`config.mk`:
```
export PLATFORM = ihp-sg13g2
export DESIGN_NAME = failure_counter
export DESIGN_NICKNAME = d
export VERILOG_FILES = /design/src/rtl/failure_counter_pkg.sv /design/src/rtl/sat_event_counter.sv /design/src/rtl/failure_counter.sv
export SDC_FILE = /design/constraint.sdc
export NUM_CORES = 1
export LEC_CHECK = 0
export BUFFER_PORTS_ARGS = -buffer_cell sg13g2_buf_2
export CAP_MARGIN = 20
export CORE_MARGIN = 17
export CORE_UTILIZATION = 62
export CTS_CLUSTER_DIAMETER = 150
export CTS_CLUSTER_SIZE = 7
export DETAILED_ROUTE_END_ITERATION = 8
export PLACE_DENSITY = 0.87
export SYNTH_ARGS = -nofsm -noshare
export SYNTH_HDL_FRONTEND = slang
export SYNTH_SLANG_ARGS = --single-unit
export TNS_END_PERCENT = 10
```
`constraint.sdc`:
```
create_clock -name clk -period 3.5 [get_ports clk]
set_input_delay 0.175 -clock clk [delete_from_list [all_inputs] [get_ports clk]]
set_output_delay 0.175 -clock clk [all_outputs]
set_load 0.03 [all_outputs]
```
`src/rtl/failure_counter_pkg.sv`:
```
// Shared definitions for the failure counter: FSM encoding, default
// parameter values and the timer sizing helper.
package failure_counter_pkg;

  typedef enum logic [1:0] {
    ST_IDLE   = 2'd0,
    ST_SETTLE = 2'd1,
    ST_COUNT  = 2'd2,
    ST_DONE   = 2'd3
  } fc_state_t;

  localparam int unsigned FC_CNT_W_DEF         = 16;
  localparam int unsigned FC_SETTLE_CYCLES_DEF = 16;
  localparam int unsigned FC_WINDOW_CYCLES_DEF = 8192;

  // One spare bit above clog2 of the longer phase so the timer never wraps.
  function automatic int unsigned fc_timer_width(input int unsigned settle,
                                                 input int unsigned window);
    int unsigned longest;
    longest = (settle > window) ? settle : window;
    return $clog2(longest) + 1;
  endfunction

endpackage

```
`src/rtl/sat_event_counter.sv`:
```
// Per-channel path: two-flop synchronizer, rising-edge detect and a
// saturating event counter with a sticky saturation flag.
module sat_event_counter
  import failure_counter_pkg::*;
#(
  parameter int unsigned CNT_W = FC_CNT_W_DEF
) (
  input  logic             clk,
  input  logic             reset_n,
  input  logic             i_err,
  input  logic             i_clear,
  input  logic             i_count_en,
  output logic [CNT_W-1:0] o_count,
  output logic             o_sat
);

  logic             r_sync1;
  logic             r_sync2;
  logic             r_prev;
  logic [CNT_W-1:0] r_count;
  logic             r_sat;
  logic             w_event;
  logic [CNT_W-1:0] w_count_inc;

  always_ff @(posedge clk or negedge reset_n) begin
    if (!reset_n) begin
      r_sync1 <= 1'b0;
      r_sync2 <= 1'b0;
      r_prev  <= 1'b0;
    end else begin
      r_sync1 <= i_err;
      r_sync2 <= r_sync1;
      r_prev  <= r_sync2;
    end
  end

  assign w_event     = r_sync2 & ~r_prev;
  assign w_count_inc = r_count + 1'b1;

  // Saturation is flagged on the edge that lands on all-ones; the flag then
  // blocks further increments so the counter cannot wrap.
  always_ff @(posedge clk or negedge reset_n) begin
    if (!reset_n) begin
      r_count <= '0;
      r_sat   <= 1'b0;
    end else if (i_clear) begin
      r_count <= '0;
      r_sat   <= 1'b0;
    end else if (i_count_en && w_event && !r_sat) begin
      r_count <= w_count_inc;
      r_sat   <= &w_count_inc;
    end
  end

  assign o_count = r_count;
  assign o_sat   = r_sat;

endmodule

```
`src/rtl/failure_counter.sv`:
```
// Measurement controller: settle, then count error events on two channels
// over a fixed window, and hold the results until the next start.
module failure_counter
  import failure_counter_pkg::*;
#(
  parameter int unsigned CNT_W         = FC_CNT_W_DEF,
  parameter int unsigned SETTLE_CYCLES = FC_SETTLE_CYCLES_DEF,
  parameter int unsigned WINDOW_CYCLES = FC_WINDOW_CYCLES_DEF
) (
  input  logic             clk,
  input  logic             reset_n,
  input  logic             start,
  input  logic             error_1,
  input  logic             error_2,
  output logic             busy,
  output logic             done,
  output logic [CNT_W-1:0] fail_count_1,
  output logic [CNT_W-1:0] fail_count_2,
  output logic             sat_1,
  output logic             sat_2,
  output logic             any_fail
);

  localparam int unsigned TMR_W = fc_timer_width(SETTLE_CYCLES, WINDOW_CYCLES);
  localparam logic [TMR_W-1:0] SETTLE_LAST =
    TMR_W'((SETTLE_CYCLES == 0) ? 0 : SETTLE_CYCLES - 1);
  localparam logic [TMR_W-1:0] WINDOW_LAST =
    TMR_W'((WINDOW_CYCLES == 0) ? 0 : WINDOW_CYCLES - 1);
  localparam fc_state_t ENTRY_STATE = (SETTLE_CYCLES == 0) ? ST_COUNT : ST_SETTLE;

  fc_state_t        r_state;
  fc_state_t        w_state_nxt;
  logic [TMR_W-1:0] r_timer;
  logic [TMR_W-1:0] w_timer_nxt;
  logic             w_clear;
  logic             w_count_en;

  always_ff @(posedge clk or negedge reset_n) begin
    if (!reset_n) begin
      r_state <= ST_IDLE;
      r_timer <= '0;
    end else begin
      r_state <= w_state_nxt;
      r_timer <= w_timer_nxt;
    end
  end

  // Start is honoured in every state, so it is handled ahead of the case.
  always_comb begin
    w_state_nxt = r_state;
    w_timer_nxt = r_timer;
    w_clear     = 1'b0;
    if (start) begin
      w_state_nxt = ENTRY_STATE;
      w_timer_nxt = '0;
      w_clear     = 1'b1;
    end else begin
      unique case (r_state)
        ST_IDLE: ;
        ST_SETTLE: begin
          if (r_timer == SETTLE_LAST) begin
            w_state_nxt = ST_COUNT;
            w_timer_nxt = '0;
          end else begin
            w_timer_nxt = r_timer + 1'b1;
          end
        end
        ST_COUNT: begin
          if (r_timer == WINDOW_LAST) begin
            w_state_nxt = ST_DONE;
            w_timer_nxt = '0;
          end else begin
            w_timer_nxt = r_timer + 1'b1;
          end
        end
        ST_DONE: ;
        default: begin
          w_state_nxt = ST_IDLE;
          w_timer_nxt = '0;
        end
      endcase
    end
  end

  assign w_count_en = (r_state == ST_COUNT);

  sat_event_counter #(.CNT_W(CNT_W)) u_chan_1 (
    .clk        (clk),
    .reset_n    (reset_n),
    .i_err      (error_1),
    .i_clear    (w_clear),
    .i_count_en (w_count_en),
    .o_count    (fail_count_1),
    .o_sat      (sat_1)
  );

  sat_event_counter #(.CNT_W(CNT_W)) u_chan_2 (
    .clk        (clk),
    .reset_n    (reset_n),
    .i_err      (error_2),
    .i_clear    (w_clear),
    .i_count_en (w_count_en),
    .o_count    (fail_count_2),
    .o_sat      (sat_2)
  );

  assign busy     = (r_state == ST_SETTLE) || (r_state == ST_COUNT);
  assign done     = (r_state == ST_DONE);
  assign any_fail = (|fail_count_1) || (|fail_count_2);

endmodule

```
* Yosys cells after proc, flatten, opt, wreduce, memory -nomap -nowiden *
Cells that the tools add are included.

storage, ports and cells
  register bits after elaboration = 56
  bits in latches = 0
  RAM bits = 0
  ROM bits = 0
  bits of input ports = 5
  output and inout port bits = 37
  memories kept = 0

operators by class
  add/subtract/negate cells = 3
  multipliers = 0
  div/mod/pow operators = 0
  $lt $le $gt $ge = 0
  eq/ne operators = 7
  shift-type cells = 0
  multiplexer cells = 17
  bitwise gates (word level) = 4
  reduce and logical (&&, ||, !) cells = 16

operator list
  operator                                         count
  two-way mux 16 bit                               4
  two-way mux 14 bit                               3
  adder 16 x 1 -> 16 bit, second input constant    2
  AND reduction 16 bit                             2
  OR reduction 16 bit                              2
  one-hot mux 14 bit (2 select lines)              1
  adder 14 x 1 -> 14 bit, second input constant    1
  == test 14 x 13 -> 1 bit, second input constant  1
  == test 14 x 4 -> 1 bit, second input constant   1
  two-way mux 2 bit                                3
  != test 3 bit, second input constant             2
  two-way mux 1 bit                                5
  == test 2 bit, second input constant             2
  logical AND 1 bit                                4
  one-hot mux 2 bit (2 select lines)               1
  nonzero test 2 bit                               2
  AND reduction 3 bit                              1
  nonzero test 3 bit                               1
  AND 1 bit                                        2
  == test 2 x 1 -> 1 bit, second input constant    1
  zero test 1 bit                                  2
  logical OR 1 bit                                 2
  inverter 1 bit                                   2

* Depth between registers and ports, before layout *
Gate-level depths: netlist of the first run.

  word-level depth = 6
  depth in mapped cells = 6

* By module *
A second synthesis of the first run with hierarchy kept.

second synthesis, totals
  cells, all modules = 293
  area, all modules = 5,227.3 um^2

by module, submodules not included
  module             times used  cells an instance  area each (um^2)
  sat_event_counter  2           95                 1,787.2
  failure_counter    1           103                1,652.9

* Worst setup path after synthesis of the first run *
No wires, ideal clock.

  kind = reg2reg
  start point = register u_chan_2.r_count[2] (netlist: u_chan_2.o_count[2])
  end point = register u_chan_2.r_count[15] (netlist: u_chan_2.o_count[15])
  library setup time = 0.118 ns
  data arrival time = 1.118 ns
  required time = 3.382 ns
  slack = 2.264 ns
  stages on the path, launching flop included = 5
  path buffers = 0
  clock period less this slack = 1.236 ns
  cells stage by stage = dfrbpq_1 -> nand4_1 -> nor4_2 -> nand4_1 -> mux2_1

between the ends
  word-level cells in the longest chain between the ends = 3

RTL lines
  element                 line                     source
  start, declared         sat_event_counter.sv:20  logic [CNT_W-1:0] r_count;
  start signal, assigned  sat_event_counter.sv:50  r_count <= w_count_inc;
  adder 16 x 1 -> 16 bit  sat_event_counter.sv:38  assign w_count_inc = r_count + 1'b1;
  two-way mux 16 bit      sat_event_counter.sv:49  end else if (i_count_en && w_event && !r_sat) begin
  two-way mux 16 bit      sat_event_counter.sv:46  end else if (i_clear) begin

Every way passes these cells. The select of a mux whose other input is x is not followed.
A chain may end at the register's enable or synchronous reset.

* Worst setup path in the final report of the first run *
  start point = register r_state[1]
  end point = register u_chan_1.r_count[8] (netlist: u_chan_1.o_count[8])

between the ends
  word-level cells in the longest chain between the ends = 4

RTL lines
  element                         line                     source
  start, declared                 failure_counter.sv:31    fc_state_t r_state;
  start signal, assigned          failure_counter.sv:43    r_state <= w_state_nxt;
  == test 2 bit                   failure_counter.sv:85    assign w_count_en = (r_state == ST_COUNT);
  logical AND 1 bit (2 in a row)  sat_event_counter.sv:49
  nonzero test 2 bit (no line)    -
  end signal, assigned            sat_event_counter.sv:50
  end, declared                   sat_event_counter.sv:20

Every way passes these cells.

==> results.tsv, run 1 <==
metric	value	unit
ir_drop	1990	uV
synth.most_common_cell	dfrbpq_1	
clock_skew	0.00478	ns
ys_ff_latch	56	
layout.cells.non_filler	381	
fillers	404	
yosysSeqAreaShare	50.8	%
layout.nets	388	
end_kind	register	
cts_buffers	9	
drcViolationCount	0	
start_kind	register	
cts_setup_buffers	0	
core	0.00840	sq mm
syn_area	0.00540	sq mm
path_class	register to register	
drv_cap	0	
first_pass_iters	4	
maxSlewHeadroom	85.4	%
max_slew.worst_pin.slew	0.366	ns
synth_simple_gate_area_share	28.7	%
htree_levels	3	
drive_gt1_share	13.6	%
finalHoldViolCount	0	
min_path_type	input port to register	
power_density	188	mW/mm^2
synth_mux_area_share	4.37	%
ios	42	
synth_nets	327	
worstPathArrival	1.56	ns
fin_util	70.7	%
drv_fanout	0	
tap_cells	0	
synthXorXnorAreaFrac	4.03	%
status	completed	
setup_slack	2.06	ns
synth_comb_area_leader	simple AND/OR/NAND/NOR gates	
rsz0062_at_grt	false	
dp.cells	371	
cts_buffer_depth	2	
netlist_instances	322	
dr_total_vias	2558	
r2r-start	r_state[1]$_DFFE_PN0P_	
power	1.12	mW
cts.sinks	56	
grt_pass1_wl	15100	um
period_minus_slack	1.44	ns
drt-initial-drc-count	234	
synth-compound-area-share	7.66	%
wl_per_cell	24.8	um
ys_types	28	
slew_violations	0	
synth_commonest_cells	dfrbpq_1 (56), nor2_1 (33), o21ai_1 (23)	
cts_resized	0	
cts_root_buf	buf_4	
synth_area_per_cell	16.8	sq um
fmax	0.694	GHz
grt_pass1_vias	2466	
finalCritPeriodShare	41.2	%
die_h	127	um
std_cell_rows	24	
dp_hpwl	7210	um
grt_start_max_net_pins	9	
synth.area.top_cells	dfrbpq_1 (51%), nor2_1 (4.4%), mux2_1 (4.4%)	
synthToLayoutAreaGrowth	9.94	%
yosys_warnings	1	
detail-route-antenna-nets	0	
finalSetupViolCount	0	
io_buffers	41	
gp_congestion	0.478	
pre_cts_ws	2.10	ns
worstHoldStart	error_2	
clk_latency	0.23	ns
cts_tree	done	
die_area	0.0162	sq mm
start_util	64.3	%
crit_required	3.62	ns
cts.clk_slew.worst_paths	0.05	ns
synth_top_area_share	50.8	%
synth_top_area_cell	dfrbpq_1	
leakage	179	nW
num_antenna_cells	0	
grt.overflow.total	0	
ys.flop_type	dfrbpq_1	
antenna_found_initial	0	
crit_path_start	r_state[1]$_DFFE_PN0P_	
crit_fanout	8	
vias_per_cell	6.71	
finalWirelength	9460	um
setup_tns	0	ns
gr-usage-all-layers	8.22	%
die_w	127	um
-- worst paths after layout --
path	endpoint	depth (start not counted)	slack, ns
setup reg to reg	u_chan_1.o_count[8]$_DFFE_PN0P_	5	2.06
hold reg to reg	u_chan_1.r_sync2$_DFF_PN0_	0	0.20
hold / removal	u_chan_2.r_sync1$_DFF_PN0_	1	0.03
max in group asynchronous	r_timer[1]$_DFFE_PN0P_	4	2.55
min in group asynchronous	u_chan_1.o_count[3]$_DFFE_PN0P_	1	0.13
setup / recovery	u_chan_1.o_count[8]$_DFFE_PN0P_	5	2.06
-- layout make-up --
| class | count | area, sq um | area share, % |
|---|---|---|---|
| clock buffers | 9 | 131 | 2.20 |
| inverters | 20 | 109 | 1.83 |
| multi-input cells | 233 | 2420 | 40.7 |
| flip-flops and latches | 56 | 2740 | 46.2 |
| repair buffers | 63 | 541 | 9.10 |
-- repair_timing --
action	CTS	global route
hold endpoints to repair	0	1
setup endpoints to repair	0	0
hold buffers	0	1
-- sequential cells by signal (all words and copies together) (netlist names) --
register,count
u_chan_1.o_sat,1
u_chan_2.r_prev,1
u_chan_2.r_sync2,1
u_chan_1.o_count,16
u_chan_2.o_sat,1
u_chan_1.r_sync1,1
r_state,2
u_chan_2.o_count,16
u_chan_2.r_sync1,1
r_timer,14
u_chan_1.r_sync2,1
u_chan_1.r_prev,1
-- power by group --
| group | internal [mW] | total, mW | switching [mW] |
|---|---|---|---|
| combinational | 0.00853 | 0.0275 | 0.0189 |
| clock | 0.0949 | 0.223 | 0.128 |
| sequential | 0.864 | 0.867 | 0.00331 |
-- through the flow --
stage / hold slack [ns] / area [sq um]
finish: 0.0267 / 5940
global route: 0.000759 / 5940
CTS: 0.0179 / 5920
detailed placement: 0.186 / 5790
global placement: 0.185 / 5790
floorplan: 0.184 / 5400
-- metal layers --
layer   vias to the layer above  routed length [um]  GRT usage (%)
Metal3                       61                3690           11.2
Metal5                        -                   1              0
Metal1                     1308                   -              -
Metal2                     1187                5530           23.1
Metal4                        2                 237              0
-- critical path, cell delays in order, from the launching register on --
cell      delay, ns
dfrbpq_1       0.27
nor2b_1        0.22
nand3b_1       0.29
buf_1          0.20
nor3_1         0.16
mux2_1         0.19
-- cells in the final DEF (no fill, tap or decap) --
cell | netlist | layout
inv_1 | 20 | 20
xor2_1 | 5 | 5
nand3_1 | 12 | 12
or4_1 | 5 | 5
nor3_1 | 9 | 9
and3_1 | 4 | 4
dlygate4sd3_1 | 0 | 1
a21oi_1 | 21 | 21
or3_1 | 8 | 8
nor4_2 | 1 | 1
nor2_1 | 33 | 33
nand2b_1 | 4 | 4
nand2b_2 | 1 | 1
buf_2 | 1 | 41
nor4_1 | 18 | 18
dfrbpq_1 | 56 | 56
nand2_1 | 19 | 19
a221oi_1 | 1 | 1
nand3b_1 | 6 | 6
and2_1 | 4 | 4
or2_1 | 4 | 4
nand4_1 | 18 | 18
mux2_1 | 13 | 13
o21ai_1 | 23 | 23
nor2b_1 | 11 | 11
and4_1 | 3 | 3
xnor2_1 | 10 | 10
buf_1 | 11 | 21
buf_4 | 0 | 9
-- logic make-up (layout without fill, tap and decap cells) --
family / Yosys count / after routing
AOI/OAI and AO/OA: 45 / 45
muxes: 13 / 13
buffers and inverters: 33 / 92
DFF: 56 / 56
and+or+nand+nor: 160 / 160
xor gates and xnor gates: 15 / 15
No activity file was read; power rests on OpenSTA's default activity.
==> inputs of run 2 (changes only) <==
Settings changed: CORE_UTILIZATION 62 to 52, PLACE_DENSITY 0.87 to 0.78.
Clock period 3.5 ns to 1.25 ns, I/O delays scaled along.
==> results.tsv, run 2 (synthesis gave the netlist of run 1 again) <==
metric	value	unit
die_h	136	um
fillers	516	
gr-usage-all-layers	7.13	%
ios	42	
internal_power	2.71	mW
slew_violations	0	
multi_input_area	0.00246	sq mm
die_area	0.0185	sq mm
die_w	136	um
grt_start_max_net_pins	9	
wl_per_cell	23.0	um
grt_pass1_wl	15100	um
pre_cts_ws	0.0841	ns
sequentialPowerShare	77.8	%
layout.nets	417	
p_comb_share	2.6	%
start_kind	register	
end_kind	primary output	
max_slew.worst_pin.slew	0.358	ns
crit_required	1.19	ns
drive_gt1_share	14.9	%
synthToLayoutAreaGrowth	15.0	%
switching_share	13.1	%
cts.sinks	56	
worstPathArrival	1.12	ns
htree_levels	3	
first_pass_iters	4	
maxSlewHeadroom	85.7	%
ff2ff_path_depth	6	
antenna_found_initial	0	
cts_root_buf	buf_4	
seq_area	0.00274	sq mm
r2r_end	r_timer[6]$_DFFE_PN0P_	
layout_common_cells	dfrbpq_1 (56), buf_2 (46), buf_1 (44)	
drt-initial-drc-count	126	
fmax	0.845	GHz
io_buffers	41	
detail-route-antenna-nets	0	
finalWirelength	9430	um
clk_latency	0.23	ns
gp_congestion	0.485	
core	0.00995	sq mm
vias_per_cell	6.15	
dp_hpwl	7420	um
dr_total_vias	2520	
ir_drop	4960	uV
grt.overflow.total	0	
cts_buffer_depth	2	
fin_util	62.4	%
cts_tree	done	
finalHoldViolCount	0	
drv_fanout	0	
grt_pass1_vias	2476	
drv_cap	0	
finalSetupViolCount	0	
drcViolationCount	0	
r2r-start	r_timer[0]$_DFFE_PN0P_	
p_sw	0.409	mW
std_cell_rows	26	
min_path_type	input port to async pin	
rsz0062_at_grt	true	
cts.clk_slew.worst_paths	0.05	ns
crit_fanout	5	
tap_cells	0	
leakage	261	nW
setup_slack	0.0665	ns
start_util	54.3	%
cts_buffers	9	
path_class	register to primary output	
p_clk_share	19.6	%
regToRegSetupSlack	0.09	ns
status	completed	
num_antenna_cells	0	
power_density	503	mW/mm^2
period_minus_slack	1.18	ns
finalCritPeriodShare	94.7	%
final_common_cell	dfrbpq_1	
clock_skew	0.00493	ns
==> run 2: layout make-up <==
| type | instances | share of cell area, % |
|---|---|---|
| clock buffers | 9 | 2.10 |
| inverters | 20 | 1.75 |
| multi-input cells | 233 | 39.6 |
| flip-flops and latches | 56 | 44.2 |
| repair buffers | 92 | 12.4 |
==> run 2: worst max-delay path by stage <==
| stage | from | endpoint | cells past startpoint |
|---|---|---|---|
| after floorplan | u_chan_2.o_count[2]$_DFFE_PN0P_ | u_chan_2.o_count[15]$_DFFE_PN0P_ | 4 |
| after global placement | r_state[1]$_DFFE_PN0P_ | u_chan_2.o_count[10]$_DFFE_PN0P_ | 5 |
| after detailed placement | r_state[1]$_DFFE_PN0P_ | u_chan_2.o_count[9]$_DFFE_PN0P_ | 5 |
| after CTS | u_chan_1.o_count[2]$_DFFE_PN0P_ | any_fail | 5 |
| after global routing | u_chan_2.o_count[3]$_DFFE_PN0P_ | any_fail | 5 |
| final | u_chan_2.o_count[3]$_DFFE_PN0P_ | any_fail | 5 |
==> run 2: routing by layer <==
| layer | vias up | wire, um | track usage (%) |
|---|---|---|---|
| Metal1 | 1366 | - | - |
| Metal4 | 0 | 291 | 0.0511 |
| Metal3 | 52 | 3940 | 10.6 |
| Metal2 | 1102 | 5200 | 18.8 |
| Metal5 | - | 0 | 0 |
==> run 2: power by group through the flow <==
stage               combinational (mW)  sequential [mW]  clock [mW]
detailed placement              0.0778             2.46           0
CTS                             0.0816             2.43       0.636
floorplan                       0.0340             2.46           0
global route                    0.0906             2.43       0.693
finish                          0.0807             2.43       0.613
global placement                0.0761             2.46           0
==> run 2: through the flow <==
step           hold WS (ns)  instances  setup TNS (ns)  area [sq um]  total power [mW]
3_5_place_dp          0.154        397               0          5990              2.54
2_1_floorplan        0.0947        322               0          5400              2.50
5_1_grt              0.0340        410         -0.0314          6210              3.21
3_3_place_gp          0.154        397               0          5990              2.54
6_report             0.0495        410               0          6210              3.12
4_1_cts              0.0409        408               0          6160              3.14
==> run 2: worst max-delay path, stage by stage, from the launching register on <==
cell	delay [ns]
dfrbpq_1	0.18
buf_1	0.11
nor4_1	0.18
nand4_1	0.16
or2_1	0.14
buf_2	0.11
==> run 2: repair_timing <==
item,CTS,global route
hold buffers,2,0
setup buffers,0,2
pin swaps,1,4
endpoints found under the setup margin,1,4
resized for setup,1,4
endpoints found under the hold margin,2,0
==> inputs of run 3 (changes only) <==
Settings changed: SYNTH_HIERARCHICAL set to 1.
==> results.tsv, run 3 <==
metric	value	unit
crit_path_max_incr_delay	0.19	ns
grt_start_max_net_pins	9	
io_buffers	41	
dp_hpwl	7220	um
synth_nets	298	
drive_gt1_share	19.6	%
first_pass_iters	4	
synth-compound-area-share	1.39	%
ys_types	25	
yosysSeqAreaShare	52.5	%
synthToLayoutAreaGrowth	15.3	%
synth_commonest_cells	dfrbpq_1 (56), nor2_1 (49), nand4_1 (27)	
grt_pass1_wl	15100	um
antenna_found_initial	0	
wl_per_cell	25.2	um
slew_violations	0	
cts_tree	done	
die_w	134	um
synth_area_per_cell	17.8	sq um
gr-usage-all-layers	7.50	%
end_kind	primary output	
dr_total_vias	2395	
rsz0062_at_grt	true	
drv_cap	0	
final_common_cell	dfrbpq_1	
max_slew.worst_pin.slew	0.259	ns
status	completed	
drcViolationCount	0	
min_path_type	input port to async pin	
grt_pass1_vias	2399	
ys.flop_type	dfrbpq_1	
multi_input_area	0.00237	sq mm
yosys_warnings	5	
period_minus_slack	1.17	ns
synth_mux_area_share	1.04	%
dr_wl_metal3	4230	um
synth.area.top_cells	dfrbpq_1 (52%), nor2_1 (6.8%), xnor2_1 (6.4%)	
seq_area	0.00275	sq mm
drt-initial-drc-count	162	
finalWirelength	9520	um
critPathBufInv	2	
fmax	0.854	GHz
tap_cells	0	
finalHoldViolCount	0	
worstPathArrival	1.11	ns
crit_required	1.19	ns
cts_root_buf	buf_4	
cts_buffer_depth	2	
htree_levels	3	
crit_fanout	6	
power	3.13	mW
ff2ff_path_depth	5	
finalCritPeriodShare	93.7	%
std_cell_rows	26	
crit_cells	5	
die_h	134	um
clock_skew	0.00582	ns
die_area	0.0180	sq mm
critPathTopFamily	simple AND/OR/NAND/NOR gates	
synth_top_area_share	52.5	%
cp_slowest_cell	nor4_1	
ys_ff_latch	56	
detail-route-antenna-nets	0	
path_class	register to primary output	
highest_layer	Metal4	
dr_wl_metal4	276	um
core	0.00981	sq mm
clk_latency	0.24	ns
cts_buffers	9	
synth_comb_area_leader	simple AND/OR/NAND/NOR gates	
start_util	53.3	%
holdWs	0.0385	ns
layout.nets	385	
start_kind	register	
layout_common_cells	dfrbpq_1 (53), nor2_1 (48), buf_2 (48)	
syn_area	0.00523	sq mm
ir_drop	4570	uV
leakage	266	nW
setup_tns	0	ns
worstPathCellList	buf_1 > nor4_1 > nand4_1 > or2_1 > buf_2	
cts.sinks	56	
wl_metal2	5020	um
grt.overflow.total	0	
synth_simple_gate_area_share	29.1	%
netlist_instances	293	
synth_top_area_cell	dfrbpq_1	
finalSetupViolCount	0	
power_density	519	mW/mm^2
fillers	498	
num_antenna_cells	0	
cts.clk_slew.worst_paths	0.05	ns
ios	42	
gp_congestion	0.462	
vias_per_cell	6.34	
drv_fanout	0	
synthXorXnorAreaFrac	12.8	%
fin_util	61.4	%
maxSlewHeadroom	89.7	%
synth.most_common_cell	dfrbpq_1	
-- run 3: final timing paths --
path	from	end	slack (ns)
setup / recovery	u_chan_1/o_count[1]$_DFFE_PN0P_	any_fail	0.08
hold / removal	reset_n	u_chan_2/r_sync1$_DFF_PN0_	0.04
setup reg to reg	u_chan_2/o_count[7]$_DFFE_PN0P_	u_chan_2/o_count[13]$_DFFE_PN0P_	0.09
hold reg to reg	u_chan_2/r_sync1$_DFF_PN0_	u_chan_2/r_sync2$_DFF_PN0_	0.20
max in group asynchronous	reset_n	u_chan_1/o_count[6]$_DFFE_PN0P_	0.78
min in group clk	start	r_timer[4]$_DFFE_PN0P_	0.04
-- run 3: area by class of cell --
type                    instances  share of cell area (%)
flip-flops and latches         56                    45.6
inverters                       8                   0.752
clock buffers                   9                    2.17
multi-input cells             218                    39.3
repair buffers                 87                    12.2
-- run 3: cells by family after synthesis --
logic type                after synthesis
muxes                                   3
AOI/OAI and AO/OA                       8
DFF                                    56
xor gates and xnor gates               46
buffers and inverters                  19
and+or+nand+nor                       161
-- run 3: metrics by stage --
step	instance area (sq um)	instances	worst slack, ns
detailed placement	5790	366	0.0325
global placement	5790	366	0.0816
finish	6030	378	0.0792
global route	6030	378	-0.000713
floorplan	5230	293	0.0618
CTS	5960	377	0.0148
-- run 3: repair_timing --
item	in CTS	in global routing
resized for setup	1	16
pin swaps	0	6
setup buffers	0	1
endpoints found under the setup margin	1	23
hold buffers	2	0
hold endpoints to repair	2	0
-- run 3: per-layer routing --
layer | GRT usage, % | vias up
Metal1 | - | 1237
Metal2 | 18.6 | 1099
Metal3 | 12.0 | 59
Metal4 | 0.209 | 0
Metal5 | 0 | -
-- run 3: where the power goes --
part / switching (mW) / total, mW / internal [mW]
sequential: 0.00808 / 2.43 / 2.42
combinational: 0.0466 / 0.0708 / 0.0242
clock: 0.366 / 0.632 / 0.266
total: 0.421 / 3.13 / 2.71
